<file path="src/rtl/bus_pkg.sv">
// Shared types for the bus memory responder: FSM states, latched request record
// and the wait-state counter width.
package bus_pkg;

  localparam int CNT_W        = 4;
  localparam int REQ_ADDR_MAX = 32;
  localparam int REQ_DATA_MAX = 64;

  typedef enum logic [1:0] {
    IDLE,
    WAIT,
    RESP
  } bus_state_t;

  // Sized for the widest supported bus; the top truncates back to its own widths.
  typedef struct packed {
    logic                    we;
    logic [REQ_ADDR_MAX-1:0] addr;
    logic [REQ_DATA_MAX-1:0] wdata;
  } bus_req_t;

endpackage

</file>
<file path="src/rtl/bus_ram_array.sv">
// Synchronous single-port RAM with read-first behaviour and registered read data.
// Contents are not reset.
module bus_ram_array #(
  parameter int DEPTH  = 256,
  parameter int DATA_W = 8,
  parameter int IDX_W  = $clog2(DEPTH)
) (
  input  logic              clk,
  input  logic              we,
  input  logic [IDX_W-1:0]  addr,
  input  logic [DATA_W-1:0] wdata,
  output logic [DATA_W-1:0] rdata
);

  logic [DATA_W-1:0] mem [DEPTH];

  always_ff @(posedge clk) begin
    if (we) mem[addr] <= wdata;
    rdata <= mem[addr];
  end

endmodule

</file>
<file path="src/rtl/bus_mem_responder.sv">
// Bus target in front of on-chip RAM: accepts one request, waits WAIT_CYCLES, responds.
// Define BUS_MEM_ADDR_CHECK_EN to flag out-of-range addresses instead of aliasing them.
module bus_mem_responder
  import bus_pkg::*;
#(
  parameter int ADDR_W      = 16,
  parameter int DATA_W      = 8,
  parameter int DEPTH       = 256,
  parameter int WAIT_CYCLES = 2
) (
  input  logic              clk,
  input  logic              r,
  input  logic              req_valid,
  output logic              req_ready,
  input  logic              req_we,
  input  logic [ADDR_W-1:0] req_addr,
  input  logic [DATA_W-1:0] req_wdata,
  output logic              rsp_valid,
  input  logic              rsp_ready,
  output logic [DATA_W-1:0] rsp_rdata,
  output logic              rsp_err
);

  localparam int IDX_W = $clog2(DEPTH);

  bus_state_t        state_q, state_d;
  bus_req_t          req_q;
  logic [CNT_W-1:0]  cnt_q;
  logic              accept, access, acc_we, acc_err, ram_we;
  logic [IDX_W-1:0]  ram_addr;
  logic [DATA_W-1:0] ram_wdata, ram_rdata;

  assign accept = (state_q == IDLE) && req_valid;
  assign access = (accept && (WAIT_CYCLES == 0)) ||
                  ((state_q == WAIT) && (cnt_q == CNT_W'(1)));

  // In IDLE the zero-wait access uses the live request; otherwise the latched one.
  assign acc_we    = (state_q == IDLE) ? req_we : req_q.we;
  assign ram_addr  = (state_q == IDLE) ? IDX_W'(req_addr) : IDX_W'(req_q.addr);
  assign ram_wdata = (state_q == IDLE) ? req_wdata : DATA_W'(req_q.wdata);
  assign ram_we    = r && access && acc_we && !acc_err;

`ifdef BUS_MEM_ADDR_CHECK_EN
  localparam int AW1 = ADDR_W + 1;
  logic err_q, err_in;
  assign err_in = {1'b0, req_addr} >= AW1'(DEPTH);
  always_ff @(posedge clk) begin
    if (!r)          err_q <= 1'b0;
    else if (accept) err_q <= err_in;
  end
  assign acc_err = (state_q == IDLE) ? err_in : err_q;
  assign rsp_err = (state_q == RESP) && err_q;
`else
  assign acc_err = 1'b0;
  assign rsp_err = 1'b0;
`endif

  // The RAM output register is re-read from the held address, so it stays stable in RESP.
  assign rsp_rdata = ((state_q == RESP) && !req_q.we && !rsp_err) ? ram_rdata : '0;

  bus_ram_array #(
    .DEPTH (DEPTH),
    .DATA_W(DATA_W),
    .IDX_W (IDX_W)
  ) u_ram (
    .clk  (clk),
    .we   (ram_we),
    .addr (ram_addr),
    .wdata(ram_wdata),
    .rdata(ram_rdata)
  );

  always_ff @(posedge clk) begin
    if (!r) begin
      state_q <= IDLE;
      cnt_q   <= '0;
      req_q   <= '0;
    end else begin
      state_q <= state_d;
      if (accept) begin
        cnt_q <= CNT_W'(WAIT_CYCLES);
        req_q <= '{we: req_we, addr: REQ_ADDR_MAX'(req_addr), wdata: REQ_DATA_MAX'(req_wdata)};
      end else if (state_q == WAIT) begin
        cnt_q <= cnt_q - CNT_W'(1);
      end
    end
  end

  always_comb begin
    state_d   = state_q;
    req_ready = 1'b0;
    rsp_valid = 1'b0;
    case (state_q)
      IDLE: begin
        req_ready = 1'b1;
        if (req_valid) state_d = (WAIT_CYCLES == 0) ? RESP : WAIT;
      end
      WAIT: if (cnt_q == CNT_W'(1)) state_d = RESP;
      RESP: begin
        rsp_valid = 1'b1;
        if (rsp_ready) state_d = IDLE;
      end
      default: state_d = IDLE;
    endcase
  end

endmodule

</file>
<file path="config.mk">
export PLATFORM = asap7
export DESIGN_NAME = bus_mem_responder
export DESIGN_NICKNAME = d
export VERILOG_FILES = /design/src/rtl/bus_pkg.sv /design/src/rtl/bus_ram_array.sv /design/src/rtl/bus_mem_responder.sv
export SDC_FILE = /design/constraint.sdc
export NUM_CORES = 2
export LEC_CHECK = 0
export BUFFER_PORTS_ARGS = -buffer_cell BUFx2_ASAP7_75t_R
export CORE_MARGIN = 1.5
export CORE_UTILIZATION = 33
export CORNER = BC
export CTS_CLUSTER_DIAMETER = 20
export DETAILED_ROUTE_END_ITERATION = 12
export GPL_TIMING_DRIVEN = 0
export PLACE_DENSITY = 0.49
export SYNTH_ARGS = -nofsm -noshare
export SYNTH_HDL_FRONTEND = slang
export SYNTH_SLANG_ARGS = --single-unit
</file>
<file path="constraint.sdc">
# times in ps, capacitances in fF
create_clock -name clk -period 390 [get_ports clk]
set_input_delay 97.5 -clock clk [delete_from_list [all_inputs] [get_ports clk]]
set_output_delay 97.5 -clock clk [all_outputs]
set_load 0.5 [all_outputs]
</file>
<file path="asap7_excerpts/config.mk">
# Some lines of asap7/config.mk
# The design's config.mk overrides what is set with ?=.
export DONT_USE_CELLS          = *x1p*_ASAP7* *xp*_ASAP7*
export DONT_USE_CELLS          += SDF* ICG*
export MIN_ROUTING_LAYER       ?= M2
export MIN_CLK_ROUTING_LAYER   ?= M4
export MAX_ROUTING_LAYER       ?= M7
</file>
<file path="asap7_excerpts/tech.lef">
# Some lines of asap7/lef/asap7_tech_1x_201209.lef
LAYER M2
  TYPE ROUTING ;
  DIRECTION HORIZONTAL ;
  WIDTH 0.018 ;
  PITCH 0.045 0.036 ;
END M2
LAYER M3
  TYPE ROUTING ;
  DIRECTION VERTICAL ;
  PITCH 0.036 ;
  WIDTH 0.018 ;
END M3
LAYER M4
  TYPE ROUTING ;
  DIRECTION HORIZONTAL ;
  PITCH 0.048 ;
  WIDTH 0.024 ;
END M4
LAYER M5
  TYPE ROUTING ;
  DIRECTION VERTICAL ;
  PITCH 0.048 ;
  WIDTH 0.024 ;
END M5
LAYER M6
  TYPE ROUTING ;
  DIRECTION HORIZONTAL ;
  PITCH 0.064 ;
  WIDTH 0.032 ;
END M6
LAYER M7
  TYPE ROUTING ;
  DIRECTION VERTICAL ;
  PITCH 0.064 ;
  WIDTH 0.032 ;
  TYPE ROUTING ;
  DIRECTION VERTICAL ;
END M7
# Some lines of asap7/lef/asap7sc7p5t_28_R_1x_220121a.lef
SITE asap7sc7p5t
  CLASS CORE ;
  SIZE 0.054 BY 0.270 ;
END asap7sc7p5t
</file>
<file path="asap7_excerpts/setRC.tcl">
# Some lines of asap7/setRC.tcl
# Resistance in kohm and capacitance in fF, per um of wire. Final timing uses extracted values instead.
set_layer_rc -layer M2 -resistance 4.62311E-02 -capacitance 1.84542E-01
set_layer_rc -layer M3 -resistance 3.63251E-02 -capacitance 1.53955E-01
set_layer_rc -layer M4 -resistance 2.03083E-02 -capacitance 1.89434E-01
set_layer_rc -layer M5 -resistance 1.93005E-02 -capacitance 1.71593E-01
set_layer_rc -layer M6 -resistance 1.18619E-02 -capacitance 1.76146E-01
set_layer_rc -layer M7 -resistance 1.25311E-02 -capacitance 1.47030E-01
set_wire_rc -signal -resistance 3.23151E-02 -capacitance 1.73323E-01
set_wire_rc -clock -resistance 5.13971E-02 -capacitance 1.44549E-01
</file>
<file path="asap7_excerpts/cells.lib">
/* Excerpt of the cell library that the flow read, with its values unchanged. It holds, for a
   selection of cell families, the type with the most total area after synthesis. Some cells of the
   worst setup path after layout are included. Delay tables are given for some arcs of that path.
   The other tables are samples, cut to their first index points. Units and nominal conditions, the
   same in each file, are given once. Everything else is left out. */
/* asap7/lib/NLDM/asap7sc7p5t_AO_RVT_FF_nldm_211120.lib.gz */
library (asap7sc7p5t_AO_RVT_FF_nldm_211120) {
  delay_model : table_lookup;
  capacitive_load_unit (1,ff);
  leakage_power_unit : "1pW";
  time_unit : "1ps";
  voltage_unit : "1V";
  nom_temperature : 0;
  nom_voltage : 0.77;
  operating_conditions (PVT_0P77V_0C) {
    process : 1;
    temperature : 0;
    voltage : 0.77;
  }
  lu_table_template (delay_template_7x7_x1) {
    variable_1 : input_net_transition;
    variable_2 : total_output_net_capacitance;
  }
  cell (AOI21x1_ASAP7_75t_R) {
    area : 0.11664;
    pin (Y) {
      direction : output;
      function : "(!A1 * !B) + (!A2 * !B)";
      max_capacitance : 23.04;
      timing () {
        related_pin : "A1";
        timing_sense : negative_unate;
        timing_type : combinational;
        cell_rise (delay_template_7x7_x1) {
          index_1 ("5, 10, 20, 40, 80, 160, 320");
          index_2 ("0.36, 0.72, 1.44, 2.88, 5.76, 11.52, 23.04");
          values ( \
            "5.96814, 7.00437, 8.97875, 12.7661, 20.1556, 34.7842, 63.9627", \
            "6.90835, 8.06032, 10.0689, 13.8955, 21.3279, 36.0135, 65.1987", \
            "8.19471, 9.52115, 11.8893, 16.1288, 23.6446, 38.3999, 67.5834", \
            "10.0914, 11.7436, 14.5985, 19.5889, 28.0893, 42.9824, 72.2318", \
            "12.8026, 14.9031, 18.5292, 24.7752, 35.0048, 51.9836, 82.2085", \
            "16.9301, 19.694, 24.4606, 32.3027, 45.0723, 65.3918, 100.019", \
            "23.0616, 26.7893, 33.0203, 43.1364, 59.5542, 85.3671, 126.967" \
          );
        }
      }
    }
    pin (A1) {
      direction : input;
      capacitance : 1.23979;
      rise_capacitance : 1.22328;
      fall_capacitance : 1.23979;
    }
    pin (A2) {
      direction : input;
      capacitance : 1.08977;
      rise_capacitance : 1.08884;
      fall_capacitance : 1.08977;
    }
    pin (B) {
      direction : input;
      capacitance : 1.24162;
      rise_capacitance : 1.24162;
      fall_capacitance : 1.23913;
    }
  }
}
/* asap7/lib/NLDM/asap7sc7p5t_OA_RVT_FF_nldm_211120.lib.gz */
library (asap7sc7p5t_OA_RVT_FF_nldm_211120) {
  cell (OA21x2_ASAP7_75t_R) {
    area : 0.10206;
    leakage_power () {
      value : 118.393;
    }
    pin (Y) {
      direction : output;
      function : "(A1 * B) + (A2 * B)";
      max_capacitance : 92.16;
    }
    pin (A1) {
      direction : input;
      capacitance : 0.618357;
      rise_capacitance : 0.61012;
      fall_capacitance : 0.618357;
    }
    pin (A2) {
      direction : input;
      capacitance : 0.64849;
      rise_capacitance : 0.64849;
      fall_capacitance : 0.648421;
    }
    pin (B) {
      direction : input;
      capacitance : 0.636321;
      rise_capacitance : 0.636321;
      fall_capacitance : 0.629252;
    }
  }
}
/* asap7/lib/NLDM/asap7sc7p5t_SIMPLE_RVT_FF_nldm_211120.lib.gz */
library (asap7sc7p5t_SIMPLE_RVT_FF_nldm_250407) {
  lu_table_template (delay_template_7x7) {
    variable_1 : input_net_transition;
    variable_2 : total_output_net_capacitance;
  }
  cell (NAND2x1_ASAP7_75t_R) {
    area : 0.08748;
    cell_leakage_power : 73.0228;
    leakage_power () {
      value : 73.0228;
    }
    pin (Y) {
      direction : output;
      function : "(!A) + (!B)";
      max_capacitance : 46.08;
    }
    pin (A) {
      direction : input;
      capacitance : 1.07898;
      rise_capacitance : 1.07898;
      fall_capacitance : 1.04531;
    }
    pin (B) {
      direction : input;
      capacitance : 1.08055;
      rise_capacitance : 1.07894;
      fall_capacitance : 1.08055;
    }
  }
  cell (NAND2x2_ASAP7_75t_R) {
    area : 0.1458;
    pin (Y) {
      direction : output;
      function : "(!A) + (!B)";
      max_capacitance : 92.16;
      timing () {
        related_pin : "B";
        timing_sense : negative_unate;
        timing_type : combinational;
        cell_fall (delay_template_7x7) {
          index_1 ("5, 10, 20, 40, 80, 160, 320");
          index_2 ("1.44, 2.88, 5.76, 11.52, 23.04, 46.08, 92.16");
          values ( \
            "5.19586, 6.74077, 9.7204, 15.5943, 27.2733, 50.5912, 97.2108", \
            "6.33679, 8.18775, 11.2237, 17.1119, 28.8092, 52.1383, 98.758", \
            "7.66387, 10.1078, 13.9841, 20.1783, 31.9038, 55.2383, 101.869", \
            "9.16517, 12.4305, 17.5801, 25.558, 38.0818, 61.4642, 108.167", \
            "10.6479, 14.888, 21.7986, 32.4248, 48.6971, 73.8867, 120.57", \
            "11.4928, 17.1735, 26.2761, 40.5253, 62.1803, 94.8745, 145.462", \
            "10.3385, 17.9382, 30.049, 48.7805, 77.8976, 121.511, 187.362" \
          );
        }
      }
    }
    pin (A) {
      direction : input;
      capacitance : 2.09909;
      rise_capacitance : 2.09909;
      fall_capacitance : 2.03619;
    }
    pin (B) {
      direction : input;
      capacitance : 2.22176;
      rise_capacitance : 2.21795;
      fall_capacitance : 2.22176;
    }
  }
  cell (OR2x2_ASAP7_75t_R) {
    area : 0.08748;
    pin (Y) {
      direction : output;
      function : "(A) + (B)";
      max_capacitance : 92.16;
      timing () {
        related_pin : "B";
        timing_sense : positive_unate;
        timing_type : combinational;
        cell_rise (delay_template_7x7) {
          index_1 ("5, 10, 20, 40, 80, 160, 320");
          index_2 ("1.44, 2.88, 5.76, 11.52, 23.04, 46.08, 92.16");
          values ( \
            "13.5232, 15.8733, 20.0137, 27.7897, 43.0677, 73.4896, 134.273", \
            "15.043, 17.3886, 21.5341, 29.3215, 44.5975, 75.0388, 135.819", \
            "17.8193, 20.1622, 24.3099, 32.0981, 47.3896, 77.8063, 138.588", \
            "21.6832, 24.0893, 28.3038, 36.1642, 51.4196, 81.8846, 142.66", \
            "26.7702, 29.2902, 33.576, 41.4152, 56.7025, 87.1543, 147.935", \
            "33.2783, 36.071, 40.5396, 48.4281, 63.6392, 94.0728, 154.962", \
            "41.3801, 44.5787, 49.4787, 57.5926, 72.8219, 103.213, 164.019" \
          );
        }
      }
    }
    pin (A) {
      direction : input;
      capacitance : 0.574119;
      rise_capacitance : 0.561511;
      fall_capacitance : 0.574119;
    }
    pin (B) {
      direction : input;
      capacitance : 0.572042;
      rise_capacitance : 0.572042;
      fall_capacitance : 0.571471;
    }
  }
}
/* asap7/lib/NLDM/asap7sc7p5t_SEQ_RVT_FF_nldm_220123.lib */
library (asap7sc7p5t_SEQ_RVT_FF_nldm_220123) {
  power_lut_template (passive_power_template_7x1) {
    variable_1 : input_transition_time;
  }
  cell (DFFHQNx1_ASAP7_75t_R) {
    area : 0.2916;
    leakage_power () {
      value : 150.698;
    }
    pin (QN) {
      direction : output;
      function : "IQN";
      max_capacitance : 46.08;
    }
    pin (CLK) {
      direction : input;
      capacitance : 0.52201;
      rise_capacitance : 0.517449;
      fall_capacitance : 0.52201;
      internal_power () {
        when : "(!D * !QN)";
        fall_power (passive_power_template_7x1) {
          index_1 ("5, 10, 20");
          values ( \
            "0.729938, 0.724046, 0.718802" \
          );
        }
      }
    }
    pin (D) {
      direction : input;
      capacitance : 0.62135;
      rise_capacitance : 0.62135;
      fall_capacitance : 0.619256;
    }
    ff (IQN,IQNN) {
      clocked_on : "CLK";
      next_state : "!D";
    }
  }
}
</file>
# --- Use of the excerpt's cells after synthesis ---
synth_cells_by_type:
  columns: ["lib_cell", "count", "area_um2"]
  rows:
  - ["DFFHQNx1", 2079, 606.236]
  - ["OA21x2", 1550, 158.193]
  - ["NAND2x1", 1706, 149.241]
  - ["OR2x2", 257, 22.482]
  - ["NAND2x2", 61, 8.894]
  - ["AOI21x1", 3, 0.350]
  - ["types not in the excerpt (24)", 4134, 407.642]
  - ["total", 9790, 1353.039]

# --- Slew, load and delay along the final worst setup path ---
# With extracted wires. A load is pins plus wire; the timer also models wire resistance, so a delay can differ from the table's value at that load.
layout_path_start:
  kind: "reg2reg"
  launch_clk_at_ps: 111.0
layout_path_arcs:
  columns: ["lib_cell", "arc", "edges", "wire_delay_in_ps", "in_slew_ps", "load_cap_fF", "cell_delay_ps", "out_arrival_ps"]
  rows:
  - ["DFFHQNx1", "CLK to QN", "rise to rise", 0.0, 16.7, 1.35, 39.9, 150.9]
  - ["BUFx6f", "A to Y", "rise to rise", 0.0, 16.6, 7.41, 16.7, 167.6]
  - ["NAND2x2", "B to Y", "rise to fall", 0.7, 11.5, 7.87, 13.2, 181.5]
  - ["BUFx3", "A to Y", "fall to fall", 1.6, 25.1, 1.33, 17.9, 201.0]
  - ["AOI21x1", "A1 to Y", "fall to rise", 0.1, 6.2, 0.85, 7.6, 208.7]
  - ["BUFx3", "A to Y", "rise to rise", 0.1, 12.6, 17.60, 25.9, 234.7]
  - ["BUFx4f", "A to Y", "rise to rise", 6.5, 45.9, 15.68, 25.7, 266.9]
  - ["BUFx4f", "A to Y", "rise to rise", 8.9, 40.3, 10.72, 23.9, 299.7]
  - ["OR2x2", "B to Y", "rise to rise", 2.2, 23.0, 1.43, 18.3, 320.2]
  - ["AND5x1", "D to Y", "rise to rise", 0.3, 8.2, 4.74, 39.7, 360.2]
  - ["OA33x2", "B2 to Y", "rise to rise", 2.6, 37.7, 3.10, 30.2, 393.0]
  - ["AND4x2", "B to Y", "rise to rise", 1.2, 15.4, 3.51, 31.1, 425.3]
  - ["OAI22x1", "A2 to Y", "rise to fall", 1.3, 19.6, 4.26, 17.9, 444.5]
  - ["AO221x2", "C to Y", "fall to fall", 2.1, 40.4, 5.29, 39.4, 486.1]
layout_path_end:
  arrival_time_ps: 488.6
  t_required_ps: 486.0
  slack_ps: -2.6

==> flow_metrics.env <==
export IMPL_fin_skew_ps=16.40
export IMPL_clock_pin_slew_reported_for_the_worst_setup_and_hold_paths_after_clock_tree_synthesis_ps=17
export IMPL_async_flop_share=0
export IMPL_violations_in_the_final_reports="setup timing"
export IMPL_number_of_cell_rows=236
export IMPL_synthMostInstantiatedCell="DFFHQNx1"
export IMPL_worstSetupStartpointType="register"
export IMPL_place_port_buffers=30
export IMPL_drtPass1Iterations=6
export IMPL_n_antenna_cell=0
export IMPL_timing_critical_path_to_type="register"
export IMPL_launch_instance_of_the_worst_register_to_register_path="state_q[1]$_SDFFE_PN0P_"
export IMPL_drt_iter0_drc=2168
export IMPL_htree_levels=3
export IMPL_place_detailed_hpwl_mm=36.28
export IMPL_fmax_ghz=2.547
export IMPL_clockBufferDepth=4
export IMPL_min_to="state_q[0]$_SDFFE_PN0P_"
export IMPL_cellPowerDensity_nw_per_um2=13040
export IMPL_netlist_instances=9790
export IMPL_synth_area_top_cells="DFFHQNx1 45%, OA21x2 12%, NAND2x1 11%, AO21x1 8.3%, OAI22x1 5.6%"
export IMPL_first_pass_grt_wire_length_mm=65.66
export IMPL_clk_insertion_delay_late_ps=111
export IMPL_tritoncts_num_buffers=115
export IMPL_wire_per_inst_um=4.654
export IMPL_syn_area_per_cell_sq_um=0.1382
export IMPL_net_count_final=10030
export IMPL_final_layout_size_suffix_gt1_frac=0.3370
export IMPL_vias_per_cell=9.389
export IMPL_vias_in_the_first_global_route=82800
export IMPL_groute_usage_overall=0.1275
export IMPL_rrSetupSlack_ps=-3
export IMPL_utilization=0.3564
export IMPL_route_vias_total=101300
export IMPL_status="complete, but fails checks"
export IMPL_maxcap_viol_count=0
export IMPL_synth_top_area_cell="DFFHQNx1"
export IMPL_m4RoutedLength_mm=6.387
export IMPL_crit_path_max_fanout=10
export IMPL_finalCritPeriodShare=1.007
export IMPL_grt_max_degree=25
export IMPL_finalWorstSetupSlack_ps=-2.602
export IMPL_root_buffer="BUFx16f"
export IMPL_max_slew_worst_pin_slew_ps=152.6
export IMPL_cts_tree="done"
export IMPL_die_height_um=67.03
export IMPL_source_of_the_worst_hold_timing_path="req_valid"
export IMPL_postSynthNetCount=9819
export IMPL_clock_sinks=2079
export IMPL_grt_setup_unrepaired="true"
export IMPL_static_leakage_power_uw=1.029
export IMPL_ir_worst_vdd_mv=6.508
export IMPL_timing_critical_path_arrival_ps=489
export IMPL_top_signal_layer_used="M6"
export IMPL_detail_route_wirelength_m2_mm=20.12
export IMPL_numPlacedInstances=10530
export IMPL_final_hold_vio_count=0
export IMPL_dp_slack_ps=-86.51
export IMPL_fin_crit_period_ps=392.6
export IMPL_part_of_the_yosys_area_used_for_sequential_elements=0.4481
export IMPL_start_util=0.3318
export IMPL_p_total_uw=18950
export IMPL_setup_violations=5
export IMPL_synth_yosys_warnings=1
export IMPL_finalWirelength_mm=50.24
export IMPL_min_path_cells=3
export IMPL_ys_flop_type="DFFHQNx1"
export IMPL_die_area_sq_um=4493
export IMPL_commonest_cells_in_the_synthesized_netlist="2079 x DFFHQNx1, 1706 x NAND2x1, 1550 x OA21x2"
export IMPL_m3WireLength_mm=22.69
export IMPL_pin_count=40
export IMPL_stdcell_count=10790
export IMPL_hold_path_class="in2reg"
export IMPL_global_route_overflow_total=0
export IMPL_routabilityCongestion=0.6392
export IMPL_yosysTopAreaCellShare=0.4481
export IMPL_area_growth_syn_to_layout_pct=7.402
export IMPL_timing_setup_critical_path_class="reg2reg"
export IMPL_slew_viol_final=0
export IMPL_ys_types=30
export IMPL_r2r_end="u_ram.rdata[0]$_DFF_P_"
export IMPL_die_w_um=67.03
export IMPL_post_synth_instance_area_sq_um=1353
export IMPL_hold_ws_ps=22.36
export IMPL_rr_worst_depth=13
export IMPL_worst_rel_slew_slack=0.5230
export IMPL_coreArea_sq_um=4077
export IMPL_cp_required_ps=486
export IMPL_detail_route_antenna_nets=0
export IMPL_register_bit_count_reported_by_yosys=2079
export IMPL_drc_errors=0
==> cell families (layout without fill, tap and decap cells) <==
| logic type | count (synthesis) | after routing | share of synthesized area |
|---|---|---|---|
| xor+xnor | 2 | 2 | 0.0002371 |
| buf+inv | 957 | 1251 | 0.05873 |
| flops | 2079 | 2079 | 0.4481 |
| simple gates | 3233 | 3233 | 0.2200 |
| compound gates | 3518 | 3518 | 0.2729 |
| other cells | 1 | 1 | 0.00003233 |
==> worst max-delay path, stage by stage, from the launching register on <==
cell and delay [ps]:
DFFHQNx1 40, BUFx6f 17, NAND2x2 13, BUFx3 18, AOI21x1 8, BUFx3 26, BUFx4f 26, BUFx4f 24
OR2x2 18, AND5x1 40, OA33x2 30, AND4x2 31, OAI22x1 18, AO221x2 39
==> flip-flops by register name, summed over array words and instances (netlist names) <==
signal and cells:
req_q 17, state_q 2, u_ram.rdata 8, cnt_q 4
u_ram.mem 2048
==> worst max path at each step <==
stage	from	to	slack [ps]
after floorplan	req_addr[1]	u_ram.rdata[6]$_DFF_P_	68
after global placement	req_addr[1]	u_ram.rdata[6]$_DFF_P_	-87
after detailed placement	req_addr[1]	u_ram.rdata[6]$_DFF_P_	-87
after CTS	state_q[0]$_SDFFE_PN0P_	u_ram.rdata[6]$_DFF_P_	-4
after global routing	state_q[0]$_SDFFE_PN0P_	u_ram.mem[205][6]$_DFFE_PP_	-10
final	state_q[1]$_SDFFE_PN0P_	u_ram.rdata[0]$_DFF_P_	-3
==> stage by stage <==
stage	setup TNS, ps	area [sq um]
4_1_cts	-8.641	1444
2_1_floorplan	0	1353
5_1_grt	-59.72	1453
3_3_place_gp	-12977	1376
3_5_place_dp	-14447	1376
6_report	-6.027	1453
==> cell type report <==
class / count / area [sq um]
clock inverters: 29 / 3.003
inverters: 13 / 0.6124
clock buffers: 174 / 61.66
flip-flops and latches: 2079 / 606.3
well taps: 710 / 20.70
tie cells: 1 / 0.04374
repair buffers: 97 / 8.763
plain buffers: 938 / 82.09
multi-input cells: 6753 / 670.1
fillers: 18410 / 2624
==> routing by layer <==
layer / up-vias / global-route usage
M2: 59110 / 0.3054
M7: - / 0
M1: 34510 / -
M4: 586 / 0.05742
M6: 0 / 0.0009539
M3: 7116 / 0.2424
M5: 24 / 0.01841
==> where the power goes <==
group	total, uW	internal (uW)	switching (uW)
sequential	8060	8040	22.9
combinational	3040	1090	1950
clock	7860	4760	3090
==> timing repair <==
| item | 4_1_cts | 5_1_grt |
|---|---|---|
| endpoints found under the setup margin | 136 | 342 |
| resized for setup | 53 | 139 |
| hold endpoints to repair | 19 | 0 |
| pin swaps | 1 | 8 |
| hold buffers | 24 | 0 |
| cloned | 0 | 1 |
| setup buffers | 2 | 40 |
==> layout by cell type, fill, tap and decap left out, types with 4 or more instances in the layout <==
cell	netlist	layout
AND2x2	34	34
AND2x4	57	57
AND3x1	32	32
AND4x1	18	15
AND5x1	257	253
AND5x2	0	4
AO21x1	1289	1289
AO221x2	0	8
AO33x2	64	64
BUFx12	0	15
BUFx12f	14	25
BUFx16f	0	9
BUFx2	611	617
BUFx24	0	119
BUFx3	253	294
BUFx4f	38	72
BUFx6f	28	57
DFFHQNx1	2079	2078
INVx1	12	11
INVx3	1	21
INVx5	0	4
NAND2x1	1706	1675
NAND2x2	61	92
NOR2x1	528	527
OA211x2	18	18
OA21x2	1550	1550
OA33x2	64	64
OAI22x1	520	520
OR2x2	257	257
OR3x1	267	264
OR4x1	16	16
Power figures use the tool's default switching activity.
